===== src/rtl/mux_rr_arbiter.sv =====
// mux_rr_arbiter
//   Round-robin arbiter for the shared 4-input, 32-bit select multiplexer.
//   One requester holds the mux at a time. A grant lasts until the holder
//   marks its last beat, drops its request, or reaches MAX_HOLD beats. At that
//   point the arbiter hands the mux to the next requester in round-robin order
//   on the same edge, with no idle cycle in between.
//
//   Handshake: the mux carries valid data only while valid_o is high.
//   grant_o/select_o name the holder for that cycle. req_i[k] is a level
//   request and is not latched, so a requester must keep its bit high until it
//   is granted. last_i is sampled only while a grant is active.
//
// Ports
//   clk_i      clock; all state changes on the rising edge
//   rst_i      asynchronous, active-low reset
//   req_i      per-requester request, bit k = requester k
//   last_i     holder's final-beat marker
//   grant_o    registered one-hot grant, all zero when idle
//   select_o   mux select = index of the granted requester (held when idle)
//   valid_o    grant active
//   preempt_o  one-cycle pulse after a grant is ended by MAX_HOLD
module mux_rr_arbiter #(
    parameter int MAX_HOLD = 16
) (
    input  logic       clk_i,
    input  logic       rst_i,
    input  logic [3:0] req_i,
    input  logic       last_i,
    output logic [3:0] grant_o,
    output logic [1:0] select_o,
    output logic       valid_o,
    output logic       preempt_o
);

    localparam logic [0:0] ST_IDLE  = 1'b0;
    localparam logic [0:0] ST_GRANT = 1'b1;

    localparam logic [7:0] HOLD_LAST = 8'(MAX_HOLD - 1);

    logic [0:0] state_q, state_d;
    logic [3:0] grant_q, grant_d;
    logic [1:0] sel_q,   sel_d;
    logic [1:0] ptr_q,   ptr_d;
    logic [7:0] cnt_q,   cnt_d;
    logic       preempt_q, preempt_d;

    // Release conditions for the current holder
    logic rel_last, rel_drop, rel_hold, release_now;
    logic [1:0] next_ptr;
    logic [2:0] pick_idle, pick_rel;

    // Returns {found, index}. The scan starts at ptr and wraps, so the first
    // set bit at or after ptr wins. Iterating from the farthest offset down
    // to offset 0 lets the nearest hit overwrite the result last.
    function automatic logic [2:0] rr_pick(input logic [3:0] req,
                                           input logic [1:0] ptr);
        logic [2:0] res;
        logic [1:0] idx;
        res = 3'b000;
        for (int i = 3; i >= 0; i--) begin
            idx = ptr + 2'(i);
            if (req[idx]) begin
                res = {1'b1, idx};
            end
        end
        return res;
    endfunction

    assign rel_last    = last_i;
    assign rel_drop    = ~req_i[sel_q];
    assign rel_hold    = (cnt_q == HOLD_LAST);
    assign release_now = rel_last | rel_drop | rel_hold;
    assign next_ptr    = sel_q + 2'd1;
    assign pick_idle   = rr_pick(req_i, ptr_q);
    assign pick_rel    = rr_pick(req_i, next_ptr);

    always_comb begin
        state_d   = state_q;
        grant_d   = grant_q;
        sel_d     = sel_q;
        ptr_d     = ptr_q;
        cnt_d     = cnt_q;
        preempt_d = 1'b0;

        case (state_q)
            ST_IDLE: begin
                if (pick_idle[2]) begin
                    state_d = ST_GRANT;
                    sel_d   = pick_idle[1:0];
                    grant_d = 4'b0001 << pick_idle[1:0];
                    cnt_d   = 8'd0;
                end
            end
            ST_GRANT: begin
                if (release_now) begin
                    // The holder moves to lowest priority before re-arbitrating.
                    ptr_d     = next_ptr;
                    preempt_d = rel_hold & ~rel_last & ~rel_drop;
                    cnt_d     = 8'd0;
                    if (pick_rel[2]) begin
                        sel_d   = pick_rel[1:0];
                        grant_d = 4'b0001 << pick_rel[1:0];
                    end else begin
                        // Going idle: select_o keeps pointing at the last holder.
                        state_d = ST_IDLE;
                        grant_d = 4'b0000;
                    end
                end else begin
                    cnt_d = cnt_q + 8'd1;
                end
            end
            default: begin
                state_d = ST_IDLE;
                grant_d = 4'b0000;
            end
        endcase
    end

    always_ff @(posedge clk_i or negedge rst_i) begin
        if (!rst_i) begin
            state_q   <= ST_IDLE;
            grant_q   <= 4'b0000;
            sel_q     <= 2'd0;
            ptr_q     <= 2'd0;
            cnt_q     <= 8'd0;
            preempt_q <= 1'b0;
        end else begin
            state_q   <= state_d;
            grant_q   <= grant_d;
            sel_q     <= sel_d;
            ptr_q     <= ptr_d;
            cnt_q     <= cnt_d;
            preempt_q <= preempt_d;
        end
    end

    assign grant_o   = grant_q;
    assign select_o  = sel_q;
    assign valid_o   = (state_q == ST_GRANT);
    assign preempt_o = preempt_q;

endmodule


===== config.mk =====
export PLATFORM = asap7
export DESIGN_NAME = mux_rr_arbiter
export DESIGN_NICKNAME = d
export VERILOG_FILES = /design/src/rtl/mux_rr_arbiter.sv
export SDC_FILE = /design/constraint.sdc
export NUM_CORES = 1
export LEC_CHECK = 0
export BUFFER_PORTS_ARGS = -buffer_cell BUFx2_ASAP7_75t_R
export CELL_PAD_IN_SITES_DETAIL_PLACEMENT = 1
export CELL_PAD_IN_SITES_GLOBAL_PLACEMENT = 1
export CORE_MARGIN = 1
export CORE_UTILIZATION = 40
export CORNER = WC
export DETAILED_ROUTE_END_ITERATION = 12
export GPL_ROUTABILITY_DRIVEN = 1
export PLACE_DENSITY_LB_ADDON = 0.05
export SETUP_SLACK_MARGIN = 20.0
export SKIP_LAST_GASP = 1
export SYNTH_ARGS = -nofsm -noshare
export SYNTH_HDL_FRONTEND = slang
export SYNTH_SLANG_ARGS = --single-unit

===== constraint.sdc =====
# times in ps, capacitances in fF
create_clock -name clk_i -period 450 [get_ports clk_i]
set_clock_uncertainty 15 [all_clocks]
set_input_delay 45 -clock clk_i [delete_from_list [all_inputs] [get_ports clk_i]]
set_output_delay 45 -clock clk_i [all_outputs]
set_load 0.5 [all_outputs]

==> results of run 1 <==
## layout make-up
class	instances	area, sq um
Multi-Input combinational cell	99	10.5
Sequential cell	18	6.82
Tie cell	18	0.787
Inverter	18	0.875
Clock buffer	4	0.394
Tap cell	50	1.46
Fill cell	330	22.7
Timing Repair Buffer	33	2.42
## metrics by stage
step | TNS (ps) | setup WS (ps) | util [%] | instances
floorplan | 0 | 9.63 | - | 159
global placement | 0 | 10.4 | 48.2 | 228
detailed placement | 0 | 5.43 | 48.2 | 228
CTS | 0 | 7.59 | 49.6 | 234
global route | -8.22 | -4.45 | 50.6 | 240
finish | 0 | 3.50 | 50.6 | 240
## cells in the mapped netlist (3+ instances only)
cell type,instances
AND2x2,3
AND3x1,7
AO21x1,12
AO32x1,4
BUFx6f,4
DFFASRHQNx1,18
INVx1,16
NAND2x1,16
NOR2x1,10
OA211x2,3
OA21x2,13
OAI21x1,4
OAI22x1,3
OR2x2,4
OR3x1,4
## registers in the layout (all words and copies together), names as in the netlist
| name | cells |
|---|---|
| cnt_q | 8 |
| grant_o | 4 |
| ptr_q | 2 |
| select_o | 2 |
| preempt_o | 1 |
| valid_o | 1 |
## timing repair
item	CTS	global route
setup buffers	0	5
cloned	0	1
pin swaps	0	2
resized for setup	2	1
hold buffers	2	0
hold endpoints to repair	18	0
setup endpoints to repair	11	8
## critical path: cells and delay by family, from the launching register on
| family | cells | cell delay, ps |
|---|---|---|
| AO/OA/AOI/OAI | 4 | 209 |
| flip-flops | 1 | 131 |
| AND/OR/NAND/NOR | 2 | 70 |
## per-layer routing
| layer | GRT usage (%) | part of all wire (%) |
|---|---|---|
| M2 | 14.6 | 41 |
| M3 | 12.7 | 49 |
| M4 | 1.96 | 7.1 |
| M5 | 1.38 | 1.8 |
| M6 | 0 | 0 |
| M7 | 0 | 0 |
## how the worst max path moves through the flow
| stage | start | to | slack (ps) |
|---|---|---|---|
| 2_1_floorplan | select_o[0]$_DFFE_PN0P_ | grant_o[1]$_DFFE_PN0P_ | 10 |
| 3_3_place_gp | select_o[0]$_DFFE_PN0P_ | grant_o[3]$_DFFE_PN0P_ | 10 |
| 3_5_place_dp | select_o[0]$_DFFE_PN0P_ | grant_o[2]$_DFFE_PN0P_ | 5 |
| 4_1_cts | select_o[0]$_DFFE_PN0P_ | select_o[1]$_DFFE_PN0P_ | 8 |
| 5_1_grt | select_o[0]$_DFFE_PN0P_ | select_o[0]$_DFFE_PN0P_ | -4 |
| 6_report | select_o[0]$_DFFE_PN0P_ | select_o[1]$_DFFE_PN0P_ | 4 |
## report_power, final
part           switching, mW  internal [mW]
clock                 0.0120         0.0112
combinational         0.0501         0.0571
sequential            0.0105         0.0437
total                 0.0726          0.112
## cells by family (layout without fill, tap and decap cells)
family                 Yosys count  count (layout)  share of synthesized area (%)
XOR/XNOR                         1               1                          0.847
other                            1              18                          0.231
flip-flops                      18              18                           36.0
buffers and inverters           25              55                           9.93
AO/OA/AOI/OAI                   48              49                           29.6
AND/OR/NAND/NOR                 49              49                           23.3
==> results.cfg, run 1 <==
[worst_setup_path]
cp_max_fo = 5
cp_common_cell = AO32x1
path_cells = AND2x4, AO21x1, AO32x1, AO32x1, NAND2x1, OA21x2
worstRegToRegCells = 6
crit_required_ps = 483
reg2reg_to = select_o[1]$_DFFE_PN0P_
critPathKind = flop to flop
rrSetupSlack_ps = 4
cp_slowest_cell = DFFASRHQNx1
cp_data_arrival_time_ps = 480
slowest_delay_ps = 131
startpoint_type = flop
r2r_start = select_o[0]$_DFFE_PN0P_
endpoint_kind = flop

[die]
die_w_um = 8.88
die_area_sq_um = 78.9
fp.dieH_um = 8.88
ioPinCount = 15
core_area_sq_um = 45.9
placement_rows = 25
start_util_pct = 41.2

[placement]
port_buffers = 14
place_area_sq_um = 22.1
place_hpwl_um = 303
gp_congestion = 0.506

[clock_network]
clk_pin_slew_ps = 52
cts_tree = built
cts.sinks = 18
root_buffer = BUFx2
cts_max_level = 1
cts_buffer_depth = 2
cts_inserted_buffers = 3
clock_latency_ps = 68

[power]
p_leak_nw = 223
p_total_mw = 0.185
ir_worst_vdd_v = 0.00162
power.density_nw_per_um2 = 7950

[detailed_routing]
wire_per_inst_um = 1.63
wl_m4_um = 28
drtPass1Iterations = 3
via_per_inst = 5.94
m3_wirelength_um = 194
dr_total_vias = 1426
drc = 0
drt.antenna.violating_nets = 0
wl_m2_um = 161
routed_wl_um = 392
drtIter0Drc = 27

[cells_and_area]
layout_commonest_cell = BUFx2
nets = 198
n_antenna_cell = 0
stdcell_area_sq_um = 23.2
drive_above_1_share_pct = 35.8
syn_to_final_growth_pct = 22.7
layout_common_cells = BUFx2, DFFASRHQNx1, TIEHIx1, INVx1, NAND2x1

[yosys]
yosysTopAreaCellShare_pct = 36.0
synth_ff_type = DFFASRHQNx1
async_reset_ff_share_pct = 100
synthesis.area_sq_um = 18.9
synthTopCellsByArea = DFFASRHQNx1, NAND2x1, OA21x2
synthDistinctLibCells = 31
yosys_warnings = 1
synth.largest_area_cell = DFFASRHQNx1
synth-seq-cells = 18
synth_area_per_cell_sq_um = 0.133
ys_seq_area_share_pct = 36.0
synthCells = 142

[global_route]
track_usage_pct = 6.33
grt_pass1_wl_um = 630
grt_pass1_vias = 1345
overflow = 0
grt_max_degree = 19

[timing]
setup_violations = 0
hold-worst-slack_ps = 12.9
finalMaxSlewViolations = 0
hold_viol = 0
min_period_ps = 446
max_clock_freq_ghz = 2.24
fin_crit_sh_pct = 99.2
rsz0062_at_grt = true
maxSlewHeadroom_pct = 61.5
worstMarginPinSlew_ps = 123

[run]
cap_viol_max_count = 0

[run_status]
outcome = finished, final reports clean

[min_path]
hold_path_class = input port to asynchronous set/reset pin
No activity file was read; power rests on OpenSTA's default activity.
==> run 2, diff against run 1 <==
--- a/config.mk
+++ b/config.mk
@@ -14,6 +14,7 @@
 export DETAILED_ROUTE_END_ITERATION = 12
 export GPL_ROUTABILITY_DRIVEN = 1
 export PLACE_DENSITY_LB_ADDON = 0.05
+export RECOVER_POWER = 50
 export SETUP_SLACK_MARGIN = 20.0
 export SKIP_LAST_GASP = 1
 export SYNTH_ARGS = -nofsm -noshare
==> constraint.sdc (replaced) <==
# times in ps, capacitances in fF
create_clock -name clk_i -period 550 [get_ports clk_i]
set_clock_uncertainty 15 [all_clocks]
set_input_delay 55 -clock clk_i [delete_from_list [all_inputs] [get_ports clk_i]]
set_output_delay 55 -clock clk_i [all_outputs]
set_load 0.5 [all_outputs]
==> results.cfg, run 2 (synthesis results as in run 1) <==
[worst_setup_path]
cp_data_arrival_time_ps = 499
path_cells = INVx6, AND3x1, AO32x1, NAND2x1, OR4x1, OAI21x1
cp_slowest_cell = DFFASRHQNx1
crit_required_ps = 572
worstRegToRegCells = 6
critPathKind = flop to flop
endpoint_kind = flop
slowest_delay_ps = 145
cp_max_fo = 9
startpoint_type = flop

[timing]
fin_tns_setup_ps = 0
finalMaxSlewViolations = 0
fin_crit_sh_pct = 86.7
worstMarginPinSlew_ps = 125
rsz0062_at_grt = false
maxSlewHeadroom_pct = 61.0
min_period_ps = 477
setup_violations = 0
max_clock_freq_ghz = 2.10
hold_viol = 0

[clock_network]
cts_max_level = 1
cts_hold_buf = 1
ctsResizeCount = 0
cts_buffer_depth = 2
cts.sinks = 18
clk_pin_slew_ps = 50
cts_tree = built
clock_latency_ps = 67
cts_setup_buffers = 0
root_buffer = BUFx2
cts_inserted_buffers = 3

[power]
power.density_nw_per_um2 = 6490
p_total_mw = 0.142
ir_worst_vdd_v = 0.00124
p_leak_nw = 196

[min_path]
hold_path_class = input port to asynchronous set/reset pin

[cells_and_area]
syn_to_final_growth_pct = 15.3
nets = 182
layout_commonest_cell = BUFx2
n_antenna_cell = 0
largest_reg_flops = 8
layout_common_cells = BUFx2, DFFASRHQNx1, TIEHIx1, INVx1, NAND2x1
drive_above_1_share_pct = 28.7
largest_register = cnt_q

[detailed_routing]
dr_total_vias = 1378
drtPass1Iterations = 3
wire_per_inst_um = 1.67
drtIter0Drc = 24
dr.max_layer_used = M5
wl_m4_um = 30
routed_wl_um = 374
m3_wirelength_um = 189
drt.antenna.violating_nets = 0
via_per_inst = 6.15
drc = 0
wl_m2_um = 146

[die]
start_util_pct = 41.2
die_area_sq_um = 78.9
ioPinCount = 15
placement_rows = 25
core_area_sq_um = 45.9
die_w_um = 8.88
fp.dieH_um = 8.88

[global_route]
grt_pass1_wl_um = 617
overflow = 0
track_usage_pct = 6.20
grt_pass1_vias = 1353
grt_max_degree = 19

[placement]
place_hpwl_um = 291
gp_congestion = 0.494
port_buffers = 14

[run_status]
outcome = finished, final reports clean

[run]
cap_viol_max_count = 0
-- run 2: cell types whose count changed in the layout (fill, tap and decap cells not counted) --
cell,delta
NAND2x2,-1
AO21x1,+1
NAND2x1,+1
BUFx3,-1
BUFx2,-14
AND2x4,-2
AO21x2,-2
AND2x2,+2
-- run 2: stage by stage --
step / worst slack [ps] / cells / cell area [sq um] / hold slack, ps / util, %
after detailed placement: 80.2 / 219 / 21.4 / 66.2 / 46.5
after global routing: 64.1 / 224 / 21.8 / 0.169 / 47.6
after CTS: 76.7 / 224 / 21.8 / 2.20 / 47.6
final: 73.1 / 224 / 21.8 / 1.94 / 47.6
after global placement: 85.7 / 219 / 21.4 / 66.7 / 46.5
after floorplan: 106 / 159 / 19.7 / 11.8 / -
-- run 2: worst paths after layout --
path	to	slack, ps	from
max reg2reg	cnt_q[7]$_DFFE_PN0P_	73	valid_o$_DFF_PN0_
max in group asynchronous	cnt_q[6]$_DFFE_PN0P_	482	rst_i
max	cnt_q[7]$_DFFE_PN0P_	73	valid_o$_DFF_PN0_
min	select_o[1]$_DFFE_PN0P_	2	rst_i
min in group clk_i	valid_o$_DFF_PN0_	27	req_i[0]
min reg2reg	grant_o[0]$_DFFE_PN0P_	69	grant_o[0]$_DFFE_PN0P_
-- run 2: report_power, final --
| group | total (mW) | internal [mW] | switching, mW | leakage (nW) |
|---|---|---|---|---|
| Clock | 0.0187 | 0.00916 | 0.00957 | 6.13 |
| Combinational | 0.0764 | 0.0400 | 0.0363 | 151 |
| Sequential | 0.0465 | 0.0357 | 0.0107 | 38.8 |
| Total | 0.142 | 0.0849 | 0.0566 | 196 |
-- run 2: worst max-delay path, delay by kind of cell, from the launching register on --
family | cells | cell delay [ps]
buffers and inverters | 1 | 29
flip-flops | 1 | 145
AO/OA/AOI/OAI | 2 | 83
AND/OR/NAND/NOR | 3 | 174
-- run 2: layer usage --
layer / track usage [%] / vias up
M7: 0 / -
M4: 1.90 / 9
M1: - / 537
M3: 12.8 / 48
M6: 0 / 0
M2: 13.7 / 784
M5: 1.61 / 0
-- run 2: final cells by class --
| cell class | instances | area (sq um) |
|---|---|---|
| inverter | 18 | 0.875 |
| sequential | 18 | 6.82 |
| tie | 18 | 0.787 |
| clock buffer | 4 | 0.394 |
| tap | 50 | 1.46 |
| fill | 328 | 24.1 |
| timing repair buffer | 18 | 1.31 |
| multi-input combinational | 98 | 10.2 |
==> run 3, diff against run 2 <==
--- a/config.mk
+++ b/config.mk
@@ -9,7 +9,7 @@
 export CELL_PAD_IN_SITES_DETAIL_PLACEMENT = 1
 export CELL_PAD_IN_SITES_GLOBAL_PLACEMENT = 1
 export CORE_MARGIN = 1
-export CORE_UTILIZATION = 40
+export CORE_UTILIZATION = 50
 export CORNER = WC
 export DETAILED_ROUTE_END_ITERATION = 12
 export GPL_ROUTABILITY_DRIVEN = 1
==> results.cfg, run 3 (synthesis results as in run 1) <==
[cells_and_area]
ff_latch_area_sq_um = 6.82
nets = 185
multi_input_area_sq_um = 10.2
largest_reg_flops = 8
n_antenna_cell = 0
layout_commonest_cell = BUFx2
layout_common_cells = BUFx2, DFFASRHQNx1, TIEHIx1, INVx1, NAND2x1
syn_to_final_growth_pct = 15.6
n_fill_cell = 288
fin_cells = 221
largest_register = cnt_q
drive_above_1_share_pct = 29.9

[detailed_routing]
m3_wirelength_um = 195
dr_total_vias = 1437
drtPass1Iterations = 3
wire_per_inst_um = 1.73
wl_m4_um = 35
drtIter0Drc = 43
wl_m2_um = 140
drc = 0
routed_wl_um = 383
dr.max_layer_used = M5
via_per_inst = 6.50
drt.antenna.violating_nets = 0

[placement]
pre_cts_ws_ps = 72.8
gp_congestion = 0.489
dp_cells = 213
port_buffers = 14
place_hpwl_um = 291

[timing]
fin_crit_sh_pct = 88.1
fin_tns_setup_ps = 0
setup_ws_ps = 65.7
rsz0062_at_grt = false
hold_viol = 0
hold-worst-slack_ps = 23.2
worstMarginPinSlew_ps = 127
setup_violations = 0
finalMaxSlewViolations = 0
maxSlewHeadroom_pct = 60.4
max_clock_freq_ghz = 2.06
min_period_ps = 484

[power]
switching_share_pct = 40.3
seq_power_share_pct = 32.9
p_leak_nw = 199
p_comb_share_pct = 53.7
power.density_nw_per_um2 = 6530
power.net_switching_mw = 0.0575
pwr-share-clk_pct = 13.4
ir_worst_vdd_v = 0.00229
p_int_mw = 0.0851
p_total_mw = 0.143

[min_path]
hold_path_class = input port to flop

[worst_setup_path]
critPathKind = flop to flop
cp_max_fo = 9
startpoint_type = flop
crit_required_ps = 578
cp_data_arrival_time_ps = 512
endpoint_kind = flop

[die]
core_area_sq_um = 36.2
die_area_sq_um = 66.5
fp.dieH_um = 8.15
ioPinCount = 15
placement_rows = 22
start_util_pct = 52.3
die_w_um = 8.15

[clock_network]
cts_buffer_depth = 2
clock_latency_ps = 70
cts_tree = built
ctsResizeCount = 0
cts_max_level = 1
root_buffer = BUFx2
cts.sinks = 18
cts_inserted_buffers = 3
clk_pin_slew_ps = 52

[global_route]
grt_pass1_vias = 1356
track_usage_pct = 7.54
grt_pass1_wl_um = 632
grt_max_degree = 15
overflow = 0

[run_status]
outcome = finished, final reports clean

[run]
cap_viol_max_count = 0
==> run 3: repair_timing <==
item                                   4_1_cts  5_1_grt
endpoints found under the hold margin       18        0
setup buffers                                0        0
hold buffers                                 4        0
==> run 3: final cells by class <==
type / instances / share of cell area [%]
multi-input cells: 98 / 46.6
inverters: 18 / 4.00
flip-flops and latches: 18 / 31.2
clock buffers: 4 / 1.80
tie cells: 18 / 3.60
well taps: 44 / 5.86
repair buffers: 21 / 7.00
==> run 3: path summary, 6_finish.rpt <==
path                                         from                 endpoint  slack [ps]  cells past startpoint
min reg2reg                grant_o[0]$_DFFE_PN0P_   grant_o[0]$_DFFE_PN0P_          70                      1
max in group asynchronous                   rst_i   grant_o[1]$_DFFE_PN0P_         400                      5
min in group asynchronous                   rst_i  select_o[0]$_DFFE_PN0P_          27                      4
min                                      req_i[0]        valid_o$_DFF_PN0_          23                      3
max                             valid_o$_DFF_PN0_   grant_o[1]$_DFFE_PN0P_          66                      6
max reg2reg                     valid_o$_DFF_PN0_   grant_o[1]$_DFFE_PN0P_          66                      6
==> run 3: power groups by stage <==
stage	clock network [mW]	logic (mW)	registers (mW)
2_1_floorplan	0	0.0734	0.0438
3_3_place_gp	0	0.0746	0.0474
3_5_place_dp	0	0.0759	0.0478
4_1_cts	0.0194	0.0768	0.0469
5_1_grt	0.0204	0.0805	0.0478
6_report	0.0191	0.0767	0.0470
==> run 3: critical path: stages (launching register included) <==
cell	delay [ps]
DFFASRHQNx1	126
BUFx2	66
NOR2x1	22
AO32x1	67
AO21x1	83
AO21x1	44
OA21x2	31
==> run 3: layer usage <==
metal	GRT usage [%]	up-vias
M1	-	543
M2	16.1	801
M3	15.5	82
M4	2.04	11
M5	3.12	0
M6	0	0
M7	0	-
==> run 3: per-stage QoR <==
step	area [sq um]	util, %
2_1_floorplan	19.7	-
3_3_place_gp	21.2	58.5
3_5_place_dp	21.2	58.5
4_1_cts	21.9	60.4
5_1_grt	21.9	60.4
6_report	21.9	60.4
